`src/rtl/atm_pkg.sv`:
```
// rtl/atm_pkg.sv - shared types, error codes and denomination lookup for the ATM transaction controller
package atm_pkg;

  localparam int NUM_DENOMS = 6;

  // Encodings are exported on the debug state port, so keep them fixed.
  typedef enum logic [2:0] {
    ST_IDLE    = 3'd0,
    ST_SELECT  = 3'd1,
    ST_CONFIRM = 3'd2,
    ST_ISSUE   = 3'd3,
    ST_WAIT    = 3'd4,
    ST_CHECK   = 3'd5,
    ST_DONE    = 3'd6,
    ST_ERROR   = 3'd7
  } atm_state_e;

  typedef enum logic {
    MODE_DEP = 1'b0,
    MODE_WDR = 1'b1
  } atm_mode_e;

  localparam logic [1:0] ERR_NONE     = 2'd0;
  localparam logic [1:0] ERR_OVERFLOW = 2'd1;
  localparam logic [1:0] ERR_INSUFF   = 2'd2;
  localparam logic [1:0] ERR_INVALID  = 2'd3;

  // Dollar value of a selector index; invalid indices map to 0 and are never latched.
  function automatic logic [7:0] denom_value(input logic [2:0] idx);
    logic [7:0] val;
    case (idx)
      3'd0:    val = 8'd1;
      3'd1:    val = 8'd5;
      3'd2:    val = 8'd10;
      3'd3:    val = 8'd20;
      3'd4:    val = 8'd50;
      3'd5:    val = 8'd100;
      default: val = 8'd0;
    endcase
    return val;
  endfunction

  function automatic logic denom_valid(input logic [2:0] idx);
    return (int'(idx) < NUM_DENOMS);
  endfunction

endpackage

```
`src/rtl/atm_txn_ctrl_if.sv`:
```
// rtl/atm_txn_ctrl_if.sv - operator/counter bundle between the transaction controller and its environment
interface atm_txn_ctrl_if;

  logic       btn_deposit;
  logic       btn_withdraw;
  logic       btn_confirm;
  logic       btn_cancel;
  logic [2:0] denom_sel;
  logic [7:0] count;
  logic       led_overflow;
  logic       led_insufficient;

  logic       increment;
  logic       decrement;
  logic [7:0] amount;
  logic       busy;
  logic       txn_ok;
  logic       txn_err;
  logic [1:0] err_code;
  logic [2:0] state;

  // Controller side: consumes buttons and counter flags, drives strobes and status.
  modport master (
    input  btn_deposit, btn_withdraw, btn_confirm, btn_cancel,
    input  denom_sel, count, led_overflow, led_insufficient,
    output increment, decrement, amount, busy, txn_ok, txn_err, err_code, state
  );

  // Operator panel plus account counter side.
  modport slave (
    output btn_deposit, btn_withdraw, btn_confirm, btn_cancel,
    output denom_sel, count, led_overflow, led_insufficient,
    input  increment, decrement, amount, busy, txn_ok, txn_err, err_code, state
  );

endinterface

```
`src/rtl/btn_sync_edge.sv`:
```
// rtl/btn_sync_edge.sv - multi-flop synchroniser followed by a rising-edge detector
module btn_sync_edge #(
  parameter int SYNC_STAGES = 2
) (
  input  logic clk,
  input  logic reset,
  input  logic btn_i,
  output logic rise_o
);

  logic [SYNC_STAGES-1:0] sync_q;
  logic                   prev_q;

  // Shift the raw level through the synchroniser and remember the last synced value.
  always_ff @(posedge clk or negedge reset) begin
    if (!reset) begin
      sync_q <= '0;
      prev_q <= 1'b0;
    end else begin
      sync_q <= {sync_q[SYNC_STAGES-2:0], btn_i};
      prev_q <= sync_q[SYNC_STAGES-1];
    end
  end

  assign rise_o = sync_q[SYNC_STAGES-1] & ~prev_q;

endmodule

```
`src/rtl/atm_txn_ctrl.sv`:
```
// rtl/atm_txn_ctrl.sv - turns button edges into single increment/decrement strobes and reports the outcome
module atm_txn_ctrl
  import atm_pkg::*;
#(
  parameter int TIMEOUT_CYCLES = 1000,
  parameter int SYNC_STAGES    = 2
) (
  input  logic          clk,
  input  logic          reset,
  atm_txn_ctrl_if.master bus
);

  // Counter only has to reach TIMEOUT_CYCLES-1: the timeout fires on that cycle.
  localparam int         TW       = (TIMEOUT_CYCLES > 2) ? $clog2(TIMEOUT_CYCLES) : 1;
  localparam logic [TW-1:0] TMO_LAST = TW'(TIMEOUT_CYCLES - 1);

  logic dep_rise, wdr_rise, cfm_rise, cnl_rise;
  logic any_rise;
  logic timed_out;

  atm_state_e    state_q, state_d;
  atm_mode_e     mode_q, mode_d;
  logic [7:0]    amount_q, amount_d;
  logic [1:0]    err_q, err_d;
  logic [TW-1:0] tmo_q, tmo_d;

  // The decision is driven purely by the counter flags; the total is not needed here.
  logic unused_count;
  assign unused_count = ^bus.count;

  btn_sync_edge #(.SYNC_STAGES(SYNC_STAGES)) u_sync_dep (
    .clk(clk), .reset(reset), .btn_i(bus.btn_deposit), .rise_o(dep_rise)
  );
  btn_sync_edge #(.SYNC_STAGES(SYNC_STAGES)) u_sync_wdr (
    .clk(clk), .reset(reset), .btn_i(bus.btn_withdraw), .rise_o(wdr_rise)
  );
  btn_sync_edge #(.SYNC_STAGES(SYNC_STAGES)) u_sync_cfm (
    .clk(clk), .reset(reset), .btn_i(bus.btn_confirm), .rise_o(cfm_rise)
  );
  btn_sync_edge #(.SYNC_STAGES(SYNC_STAGES)) u_sync_cnl (
    .clk(clk), .reset(reset), .btn_i(bus.btn_cancel), .rise_o(cnl_rise)
  );

  assign any_rise  = dep_rise | wdr_rise | cfm_rise | cnl_rise;
  assign timed_out = (tmo_q == TMO_LAST) && !any_rise;

  // Register the FSM, the latched transaction context and the inactivity counter.
  always_ff @(posedge clk or negedge reset) begin
    if (!reset) begin
      state_q  <= ST_IDLE;
      mode_q   <= MODE_DEP;
      amount_q <= 8'd0;
      err_q    <= ERR_NONE;
      tmo_q    <= '0;
    end else begin
      state_q  <= state_d;
      mode_q   <= mode_d;
      amount_q <= amount_d;
      err_q    <= err_d;
      tmo_q    <= tmo_d;
    end
  end

  // Next-state logic; cancel always wins over confirm, and edges outside IDLE/SELECT/CONFIRM are dropped.
  always_comb begin
    state_d  = state_q;
    mode_d   = mode_q;
    amount_d = amount_q;
    err_d    = err_q;

    case (state_q)
      ST_IDLE: begin
        // Exactly one mode edge is accepted; both together are ambiguous and ignored.
        if (dep_rise ^ wdr_rise) begin
          state_d = ST_SELECT;
          mode_d  = dep_rise ? MODE_DEP : MODE_WDR;
          err_d   = ERR_NONE;
        end
      end
      ST_SELECT: begin
        if (cnl_rise) begin
          state_d = ST_IDLE;
        end else if (cfm_rise) begin
          if (denom_valid(bus.denom_sel)) begin
            amount_d = denom_value(bus.denom_sel);
            state_d  = ST_CONFIRM;
          end else begin
            err_d   = ERR_INVALID;
            state_d = ST_ERROR;
          end
        end else if (timed_out) begin
          err_d   = ERR_INVALID;
          state_d = ST_ERROR;
        end
      end
      ST_CONFIRM: begin
        if (cnl_rise) begin
          state_d = ST_IDLE;
        end else if (cfm_rise) begin
          state_d = ST_ISSUE;
        end else if (timed_out) begin
          err_d   = ERR_INVALID;
          state_d = ST_ERROR;
        end
      end
      ST_ISSUE: state_d = ST_WAIT;
      ST_WAIT:  state_d = ST_CHECK;
      ST_CHECK: begin
        if (mode_q == MODE_DEP) begin
          if (bus.led_overflow) begin
            err_d   = ERR_OVERFLOW;
            state_d = ST_ERROR;
          end else begin
            state_d = ST_DONE;
          end
        end else begin
          if (bus.led_insufficient) begin
            err_d   = ERR_INSUFF;
            state_d = ST_ERROR;
          end else begin
            state_d = ST_DONE;
          end
        end
      end
      ST_DONE:  state_d = ST_IDLE;
      ST_ERROR: state_d = ST_IDLE;
      default:  state_d = ST_IDLE;
    endcase
  end

  // Inactivity counter: restarts on any state change or button edge, only runs while awaiting input.
  always_comb begin
    tmo_d = '0;
    if ((state_d == state_q) && !any_rise &&
        ((state_q == ST_SELECT) || (state_q == ST_CONFIRM))) begin
      tmo_d = tmo_q + TW'(1);
    end
  end

  // Outputs decode straight from registered state so reset clears them immediately.
  assign bus.increment = (state_q == ST_ISSUE) && (mode_q == MODE_DEP);
  assign bus.decrement = (state_q == ST_ISSUE) && (mode_q == MODE_WDR);
  assign bus.amount    = amount_q;
  assign bus.busy      = (state_q != ST_IDLE);
  assign bus.txn_ok    = (state_q == ST_DONE);
  assign bus.txn_err   = (state_q == ST_ERROR);
  assign bus.err_code  = err_q;
  assign bus.state     = state_q;

endmodule

```
`src/flat_wrapper.sv`:
```
// flat-port wrapper written by rule: the top's interface ports become plain ports
module atm_txn_ctrl_flat import atm_pkg::*;
#(
  parameter int TIMEOUT_CYCLES = 1000,
  parameter int SYNC_STAGES    = 2
)
  (clk, reset, bus_btn_deposit, bus_btn_withdraw, bus_btn_confirm, bus_btn_cancel, bus_denom_sel, bus_count, bus_led_overflow, bus_led_insufficient, bus_increment, bus_decrement, bus_amount, bus_busy, bus_txn_ok, bus_txn_err, bus_err_code, bus_state);
  atm_txn_ctrl_if bus_i ();
  input  logic clk;
  input  logic reset;
  input wire logic [$bits(bus_i.btn_deposit)-1:0] bus_btn_deposit;
  input wire logic [$bits(bus_i.btn_withdraw)-1:0] bus_btn_withdraw;
  input wire logic [$bits(bus_i.btn_confirm)-1:0] bus_btn_confirm;
  input wire logic [$bits(bus_i.btn_cancel)-1:0] bus_btn_cancel;
  input wire logic [$bits(bus_i.denom_sel)-1:0] bus_denom_sel;
  input wire logic [$bits(bus_i.count)-1:0] bus_count;
  input wire logic [$bits(bus_i.led_overflow)-1:0] bus_led_overflow;
  input wire logic [$bits(bus_i.led_insufficient)-1:0] bus_led_insufficient;
  output wire logic [$bits(bus_i.increment)-1:0] bus_increment;
  output wire logic [$bits(bus_i.decrement)-1:0] bus_decrement;
  output wire logic [$bits(bus_i.amount)-1:0] bus_amount;
  output wire logic [$bits(bus_i.busy)-1:0] bus_busy;
  output wire logic [$bits(bus_i.txn_ok)-1:0] bus_txn_ok;
  output wire logic [$bits(bus_i.txn_err)-1:0] bus_txn_err;
  output wire logic [$bits(bus_i.err_code)-1:0] bus_err_code;
  output wire logic [$bits(bus_i.state)-1:0] bus_state;
  assign bus_i.btn_deposit = bus_btn_deposit;
  assign bus_i.btn_withdraw = bus_btn_withdraw;
  assign bus_i.btn_confirm = bus_btn_confirm;
  assign bus_i.btn_cancel = bus_btn_cancel;
  assign bus_i.denom_sel = bus_denom_sel;
  assign bus_i.count = bus_count;
  assign bus_i.led_overflow = bus_led_overflow;
  assign bus_i.led_insufficient = bus_led_insufficient;
  assign bus_increment = bus_i.increment;
  assign bus_decrement = bus_i.decrement;
  assign bus_amount = bus_i.amount;
  assign bus_busy = bus_i.busy;
  assign bus_txn_ok = bus_i.txn_ok;
  assign bus_txn_err = bus_i.txn_err;
  assign bus_err_code = bus_i.err_code;
  assign bus_state = bus_i.state;
  atm_txn_ctrl #(.TIMEOUT_CYCLES(TIMEOUT_CYCLES), .SYNC_STAGES(SYNC_STAGES)) u_core (.clk(clk), .reset(reset), .bus(bus_i));
endmodule
```
`config.mk`:
```
export PLATFORM = asap7
export DESIGN_NAME = atm_txn_ctrl_flat
export DESIGN_NICKNAME = d
export VERILOG_FILES = /design/src/rtl/atm_pkg.sv /design/src/rtl/atm_txn_ctrl_if.sv /design/src/rtl/btn_sync_edge.sv /design/src/rtl/atm_txn_ctrl.sv /design/src/flat_wrapper.sv
export SDC_FILE = /design/constraint.sdc
export NUM_CORES = 1
export LEC_CHECK = 0
export BUFFER_PORTS_ARGS = -buffer_cell BUFx2_ASAP7_75t_R
export CAP_MARGIN = 30
export CORE_ASPECT_RATIO = 0.6
export CORE_MARGIN = 0.5
export CORE_UTILIZATION = 30
export CORNER = TC
export DETAILED_ROUTE_END_ITERATION = 12
export GPL_TIMING_DRIVEN = 0
export SYNTH_ARGS = -nofsm -noshare
export SYNTH_HDL_FRONTEND = slang
export SYNTH_SLANG_ARGS = --single-unit
export TNS_END_PERCENT = 100
```
`constraint.sdc`:
```
# times in ps, capacitances in fF
create_clock -name clk -period 260 [get_ports clk]
set_clock_uncertainty 10 [all_clocks]
set_input_delay 52 -clock clk [delete_from_list [all_inputs] [get_ports clk]]
set_output_delay 52 -clock clk [all_outputs]
set_load 3 [all_outputs]
```
==> results.txt, run 1 <==
- DR vias/cell: just over 6
- Pin count of the biggest net entering global routing: 36
- Slowest CP cell: DFFASRHQNx1
- Total vias in the final route: around 2100
* Port bufs: 27
* Required time at the endpoint of the critical path: ~290 ps
- Along the worst path, the maximum fanout reaches 10.
- First-pass GRT wire length: between 800 and 900 um
* Area leader, netlist: DFFASRHQNx1
* Clock tree from TritonCTS: built
* Vias in the first global route: about 1900
- Worst hold path stage count: 2
- In the global route stage, M2 resource usage came out at ~17%.
- Die Wd: 13.2 um
- The repair_antennas step left the layout with diodes totalling 0.
- Critical Path Most Common Cell: OR4x1
* DP Worst Slack: -49.9 ps
- After technology mapping, the gate count stands at approximately 180.
* Routed length on M2: approximately 240 um
- Counting the buffers created by CTS gives 5.
* Failing checks: setup timing
- Counting flops and latches in the post-synthesis netlist gives 35.
- Cell-by-cell trace of the critical path: OR4x1 -> OR4x1 -> OR3x1 -> AO221x1 -> BUFx6f -> NAND2x2
- By area the synthesized netlist is led by DFFASRHQNx1 (50%), INVx1 (4.7%), XOR2x2 (3.6%).
* Last weighted congestion value of the routability-driven placer: 0.512
- DR iter-0 viols: between 70 and 80
- M4 track demand over resource: approximately 2.6%
- Final WL: ~540 um
* Final period utilization: 110%
- In this run the count of I/O pins placed on the die edge is 37.
- Measured against its own limit, the worst slew margin works out to approximately 51%.
- The synthesized netlist occupies a cell area of around 27 um^2.
- Global routing consumed, over all layers together, under 10% of the routing resources.
* DIE AREA: between 100 and 150 um^2
- Async SR Flop Fraction: between 90% and 100%
* Sum of buffers and inverters on the critical path: 1
- Data on the critical path arrives at its endpoint at roughly 310 ps.
- RSZ-0062 raised after global routing: true
- Avg Synthesized Cell Area: between 0.15 and 0.2 um^2
* Max stage delay on crit path: between 60 and 70 ps
- In the post-route analysis, the smallest setup slack over all paths is -25.2 ps.
* Final core utilization: between 40% and 50%
- PnR Total Power: 687 uW
- The routed design uses between 50 and 60 um of M4 wire.
* Number of sinks driven by the clock tree: 35
* Routed wire length per instance: 1.61 um
* Count of pins over their slew limit: 0
- Number of nets at the end of the flow: just over 300
- After detailed routing, the number of remaining DRC violations is 0.
- The area growth from synthesis to layout is 39.6%.
* Row count: 26
- The run finished, with violations left.
* Worst reg2reg path depth: 6
- Drt pass-1 iters: 2
- Type of the worst min-delay path: in2reg
- Final total negative setup slack: -316 ps
* Transition time at the pin with the least slew margin: roughly 160 ps
* Part of the Yosys area used for sequential elements: about half
* Smallest hold slack: approximately 3.2 ps
- After floorplanning, the core was sized to cover around 85 um^2.
- The critical path runs through a total of 6 cells.
- Synth top area share: between 40 and 50%
* Number of maximum-capacitance constraint violations: 0
- Clock transition at the register clock pins on the worst setup and hold paths after CTS: ~21 ps
* Startpoint types: flip-flop
- The number of hold-slack violations in the final timing report came to 0.
- The commonest cells after synthesis are DFFASRHQNx1 (35), INVx1 (29), NAND2x1 (10), AND3x1 (8), AO21x1 (8).
- The layout has around 430 filler cells.
* Maximum count of clock buffers along a single path: 2
* M3 routing resource usage after global routing: between 10% and 20%
- M3 Routed Length: ~240 um
- Clock tree synthesis selected as its root buffer the cell BUFx4.
- In this run the most used layer during global routing was M2.
- Die outline height: about 8.3 um
- Once the floorplan was initialized, standard cells occupied 31.4% of the core.
- For the worst-skew pair, the clock arrives at the later sink with an insertion delay of roughly 55 ps.
- The worst path in the final design needs a cycle of 285 ps, including I/O delays and setup.
- Family with the most delay on the worst path: simple AND/OR/NAND/NOR gates
- P per Cell Area: about 18000 nW/um^2
- In this run the number of H-tree levels came out at 2.
- Placed wire-length estimate after detailed placement: ~350 um
* Post-synthesis cell type count: 36
* Leak: about 30 nW
* Fraction of layout cells with a size suffix above 1: between 40% and 50%
* Critical path start-end classification: reg2reg
- STA classifies the critical path endpoint as a flip-flop.
- Library cell with the highest instance count after synthesis: DFFASRHQNx1
* YS warnings: 1
- Most common flop cell mapped by yosys: DFFASRHQNx1
- Peak supply drop: ~3.3 mV
* Global route total overflow: 0
* Timing-limited maximum frequency: between 3000 and 4000 MHz
- Setup violations remaining at the end of the flow were counted as 22.
* Number of nets still failing antenna checks after routing: 0
[state kept, by name (all words and copies together) (netlist names), 2 cells and up]
name	flops
u_core.tmo_q	10
u_core.u_sync_wdr.sync_q	2
u_core.u_sync_cnl.sync_q	2
u_core.u_sync_dep.sync_q	2
u_core.u_sync_cfm.sync_q	2
u_core.bus.state	3
u_core.bus.amount	7
u_core.bus.err_code	2
[power by group]
part           switching, mW  internal, mW  total [mW]
clock                 0.0514        0.0640       0.115
sequential            0.0199         0.166       0.186
combinational          0.191         0.195       0.385
total                  0.262         0.425       0.687
[final cells by class]
cell class / instances / area, um^2 / area share, %
sequential: 35 / 13.3 / 35.5
multi-input combinational: 105 / 12.0 / 32.2
clock buffer: 8 / 0.933 / 2.50
tap: 52 / 1.52 / 4.06
tie: 36 / 1.57 / 4.21
timing repair buffer: 67 / 5.93 / 15.9
inverter: 30 / 1.47 / 3.94
buffer: 5 / 0.656 / 1.76
[worst paths after layout]
| kind | end | start | slack, ps |
|---|---|---|---|
| hold / removal | u_core.u_sync_cnl.sync_q[0] | bus_btn_cancel | 3 |
| setup / recovery | u_core.bus.state[2] | u_core.tmo_q[8] | -25 |
| max in group asynchronous | u_core.u_sync_cfm.sync_q[0] | reset | 195 |
| min in group asynchronous | u_core.bus.err_code[0] | reset | 10 |
| hold reg to reg | u_core.u_sync_cnl.sync_q[1] | u_core.u_sync_cnl.sync_q[0] | 35 |
| setup reg to reg | u_core.bus.state[2] | u_core.tmo_q[8] | -25 |
[what timing repair did]
action	CTS	global route
resized for setup	29	12
hold buffers	4	0
gates cloned	1	0
endpoints found under the hold margin	4	0
setup buffers	28	7
pin swaps	10	11
setup endpoints to repair	27	29
[cells in the final DEF (no fill, tap or decap), types with 4 or more instances in the layout]
cell type	Yosys	layout
BUFx3	0	37
DFFASRHQNx1	35	35
TIEHIx1	1	35
INVx1	29	26
BUFx2	5	25
BUFx6f	1	11
NAND2x1	10	8
AO21x1	8	8
AND3x1	8	8
OR3x1	6	6
XOR2x2	6	6
AND4x1	6	6
AND3x2	6	6
AND2x2	6	5
OR4x1	5	5
OA21x2	5	5
BUFx4	0	5
OR2x2	4	4
[per-stage QoR]
stage / cells / instance area [um^2]
6_report: 338 / 37.4
5_1_grt: 338 / 37.4
4_1_cts: 331 / 36.3
3_5_place_dp: 291 / 31.8
3_3_place_gp: 291 / 31.8
2_1_floorplan: 212 / 28.3
[logic make-up (layout without fill, tap and decap cells)]
family	after synthesis	in the layout	share of synthesized area, %
xor gates and xnor gates	7	7	4.19
other	2	36	0.327
DFF	35	35	49.5
buffers and inverters	36	110	6.86
and+or+nand+nor	65	65	24.1
AOI/OAI and AO/OA	33	33	15.0
[per-layer routing]
layer / vias up / part of all wire, %
M4: 17 / 11
M5: 0 / 1.5
M3: 125 / 44
M6: 0 / 0
M7: - / 0
M2: 1155 / 44
M1: 796 / -
(Power assumes the default switching activity.)
==> run 2: changes to the inputs <==
--- a/config.mk
+++ b/config.mk
@@ -7,12 +7,15 @@
 export LEC_CHECK = 0
 export BUFFER_PORTS_ARGS = -buffer_cell BUFx2_ASAP7_75t_R
 export CAP_MARGIN = 30
+export CELL_PAD_IN_SITES_DETAIL_PLACEMENT = 0
+export CELL_PAD_IN_SITES_GLOBAL_PLACEMENT = 1
 export CORE_ASPECT_RATIO = 0.6
 export CORE_MARGIN = 0.5
 export CORE_UTILIZATION = 30
 export CORNER = TC
 export DETAILED_ROUTE_END_ITERATION = 12
 export GPL_TIMING_DRIVEN = 0
+export PLACE_DENSITY_LB_ADDON = 0.1
 export SYNTH_ARGS = -nofsm -noshare
 export SYNTH_HDL_FRONTEND = slang
 export SYNTH_SLANG_ARGS = --single-unit
==> results.txt, run 2 (synthesized netlist as in run 1, its figures left out) <==
- For the worst-skew pair, the clock arrives at the later sink with an insertion delay of roughly 55 ps.
* Core area: approximately 85 um^2
* Commonest non-fill, non-tap cells in the layout: BUFx3 (35), DFFASRHQNx1 (35), TIEHIx1 (35)
- Among cell families on the critical path, the largest total delay comes from simple AND/OR/NAND/NOR gates.
- The first global-routing pass estimated ~890 um of wire.
- DR vias/cell: 5.97
- Sum of buffers and inverters on the critical path: 1
- Clock buffers created by TritonCTS: 5
- Final period utilization: 110%
- Number of flip-flops in the largest register: 10
- On the critical path, the stage with the largest delay is an instance of DFFASRHQNx1.
* Startpoint types: flip-flop
* Number of nets at the end of the flow: a little over 300
- 0 antenna diodes ended up in the layout.
- Once the floorplan was initialized, standard cells occupied between 30% and 40% of the core.
- Setup ws final: -24.9 ps
- The floorplan step set the die height to slightly above 8 um.
- The post-route netlist has 45.3% of its cells at a drive strength greater than 1.
* Crit path arrival time: 313 ps
* Number of sinks driven by the clock tree: 35
- DR iter-0 viols: 38
- Required time at the endpoint of the critical path: between 200 and 300 ps
* Pin count of the biggest net entering global routing: 36
* P per Cell Area: between 15000 and 20000 nW/um^2
- The number of hold-slack violations in the final timing report was 0.
- In this run the deepest clock path goes through 2 buffers.
* Type of element capturing the critical path: flip-flop
* Post-placement cell count: roughly 290
* # DRC: 0
- Once layout is complete, the utilization of the core stands at between 40% and 50%.
* Largest reg by FF count: u_core.tmo_q
- Count of pins on the block boundary: 37
- CTS built an H-tree with a depth of 2.
- For the finished layout, the period the worst path requires is around 280 ps.
- The total overflow left after global routing is 0.
- GR Util All Layers: roughly 6.5%
- Clock root buffer: BUFx4
- Count of pins over their slew limit: 0
- Placed wire-length estimate after detailed placement: 358 um
* DIE AREA: approximately 110 um^2
* Number of cells in the finished layout apart from fillers: approximately 340
- Worst max-slew margin expressed relative to the limit: between 50 and 60%
- In this design, the stage delay of the slowest critical-path cell is 65 ps.
- Critical-path maximum fanout: 10
* Clock tree from TritonCTS: built
- Vias in the first global route: between 1500 and 2000
* Final WL: between 500 and 600 um
- The checks that failed: setup timing.
- The setup path with the least slack is of type reg2reg.
- Type of the worst min-delay path: in2reg
- Cell-by-cell trace of the critical path: OR4x1 -> OR4x1 -> OR3x1 -> AO221x1 -> BUFx6f -> NAND2x2
* Area added between synthesis and finish: 41.4%
- Number of nets still failing antenna checks after routing: 0
* Die Wd: about 13 um
- The run finished, with violations left.
* Setup violations, final: 29
- Detailed routing inserted a total of roughly 2000 vias.
* Last weighted congestion value of the routability-driven placer: between 0.5 and 0.6
* RSZ-0062 raised after global routing: true
* Transition time at the pin with the least slew margin: 156 ps
- Number of maximum-capacitance constraint violations: 0
* Port bufs: 27
* Routed wire length per instance: around 1.6 um
* Leak: 30.4 nW
- Static timing analysis puts the maximum clock frequency at between 3000 and 4000 MHz.
- By instance count, the cell type seen most on the critical path is OR4x1.
* Drt pass-1 iters: 3
- The floorplan has 26 rows.
* Clock transition at the register clock pins on the worst setup and hold paths after CTS: 21 ps
* Peak supply drop: ~3.6 mV
## run 2: layout make-up
class                           instances  area (um^2)
Timing Repair Buffer                   70         6.34
Multi-Input combinational cell        105         12.2
Clock buffer                            8        0.860
Inverter                               30         1.50
Buffer                                  5        0.656
Fill cell                             460         47.4
Sequential cell                        35         13.3
Tie cell                               36         1.57
Tap cell                               52         1.52
## run 2: path summary, 6_finish.rpt
check	start	to	slack (ps)	depth (start not counted)
max reg2reg	u_core.tmo_q[7]	u_core.bus.state[2]	-25	6
min	bus_btn_cancel	u_core.u_sync_cnl.sync_q[0]	3	2
max	u_core.tmo_q[7]	u_core.bus.state[2]	-25	6
min reg2reg	u_core.u_sync_cnl.sync_q[0]	u_core.u_sync_cnl.sync_q[1]	34	1
min in group asynchronous	reset	u_core.u_sync_dep.sync_q[0]	12	1
max in group asynchronous	reset	u_core.bus.amount[2]	195	1
## run 2: routing by layer
metal	vias to the layer above	wire [um]	part of all wire, %	track usage [%]
M1	801	-	-	-
M2	1146	254	47	16.6
M3	71	244	45	11.3
M4	19	30	5.6	2.59
M5	0	11	2.0	1.52
M6	0	0	0	0
M7	-	0	0	0
## run 2: timing repair
action,4_1_cts,5_1_grt
setup buffers,33,4
endpoints found under the setup margin,27,30
resized for setup,36,8
pin swaps,19,16
hold endpoints to repair,4,1
gates cloned,1,0
hold buffers,4,1
## run 2: power breakdown
group,internal (mW),switching [mW],total (mW)
logic,0.215,0.198,0.413
clock network,0.0583,0.0522,0.111
registers,0.166,0.0207,0.187
## run 2: metrics by stage
step / instance area (um^2) / TNS (ps) / total power, mW / hold WS (ps) / setup slack, ps
2_1_floorplan: 28.3 / -416 / 0.408 / 20.8 / -33.8
3_3_place_gp: 31.8 / -755 / 0.473 / 36.8 / -54.6
3_5_place_dp: 31.8 / -739 / 0.470 / 36.9 / -53.8
4_1_cts: 37.0 / -436 / 0.682 / 1.68 / -23.7
5_1_grt: 37.9 / -697 / 0.737 / -0.0267 / -30.9
6_report: 37.9 / -479 / 0.710 / 3.48 / -24.9
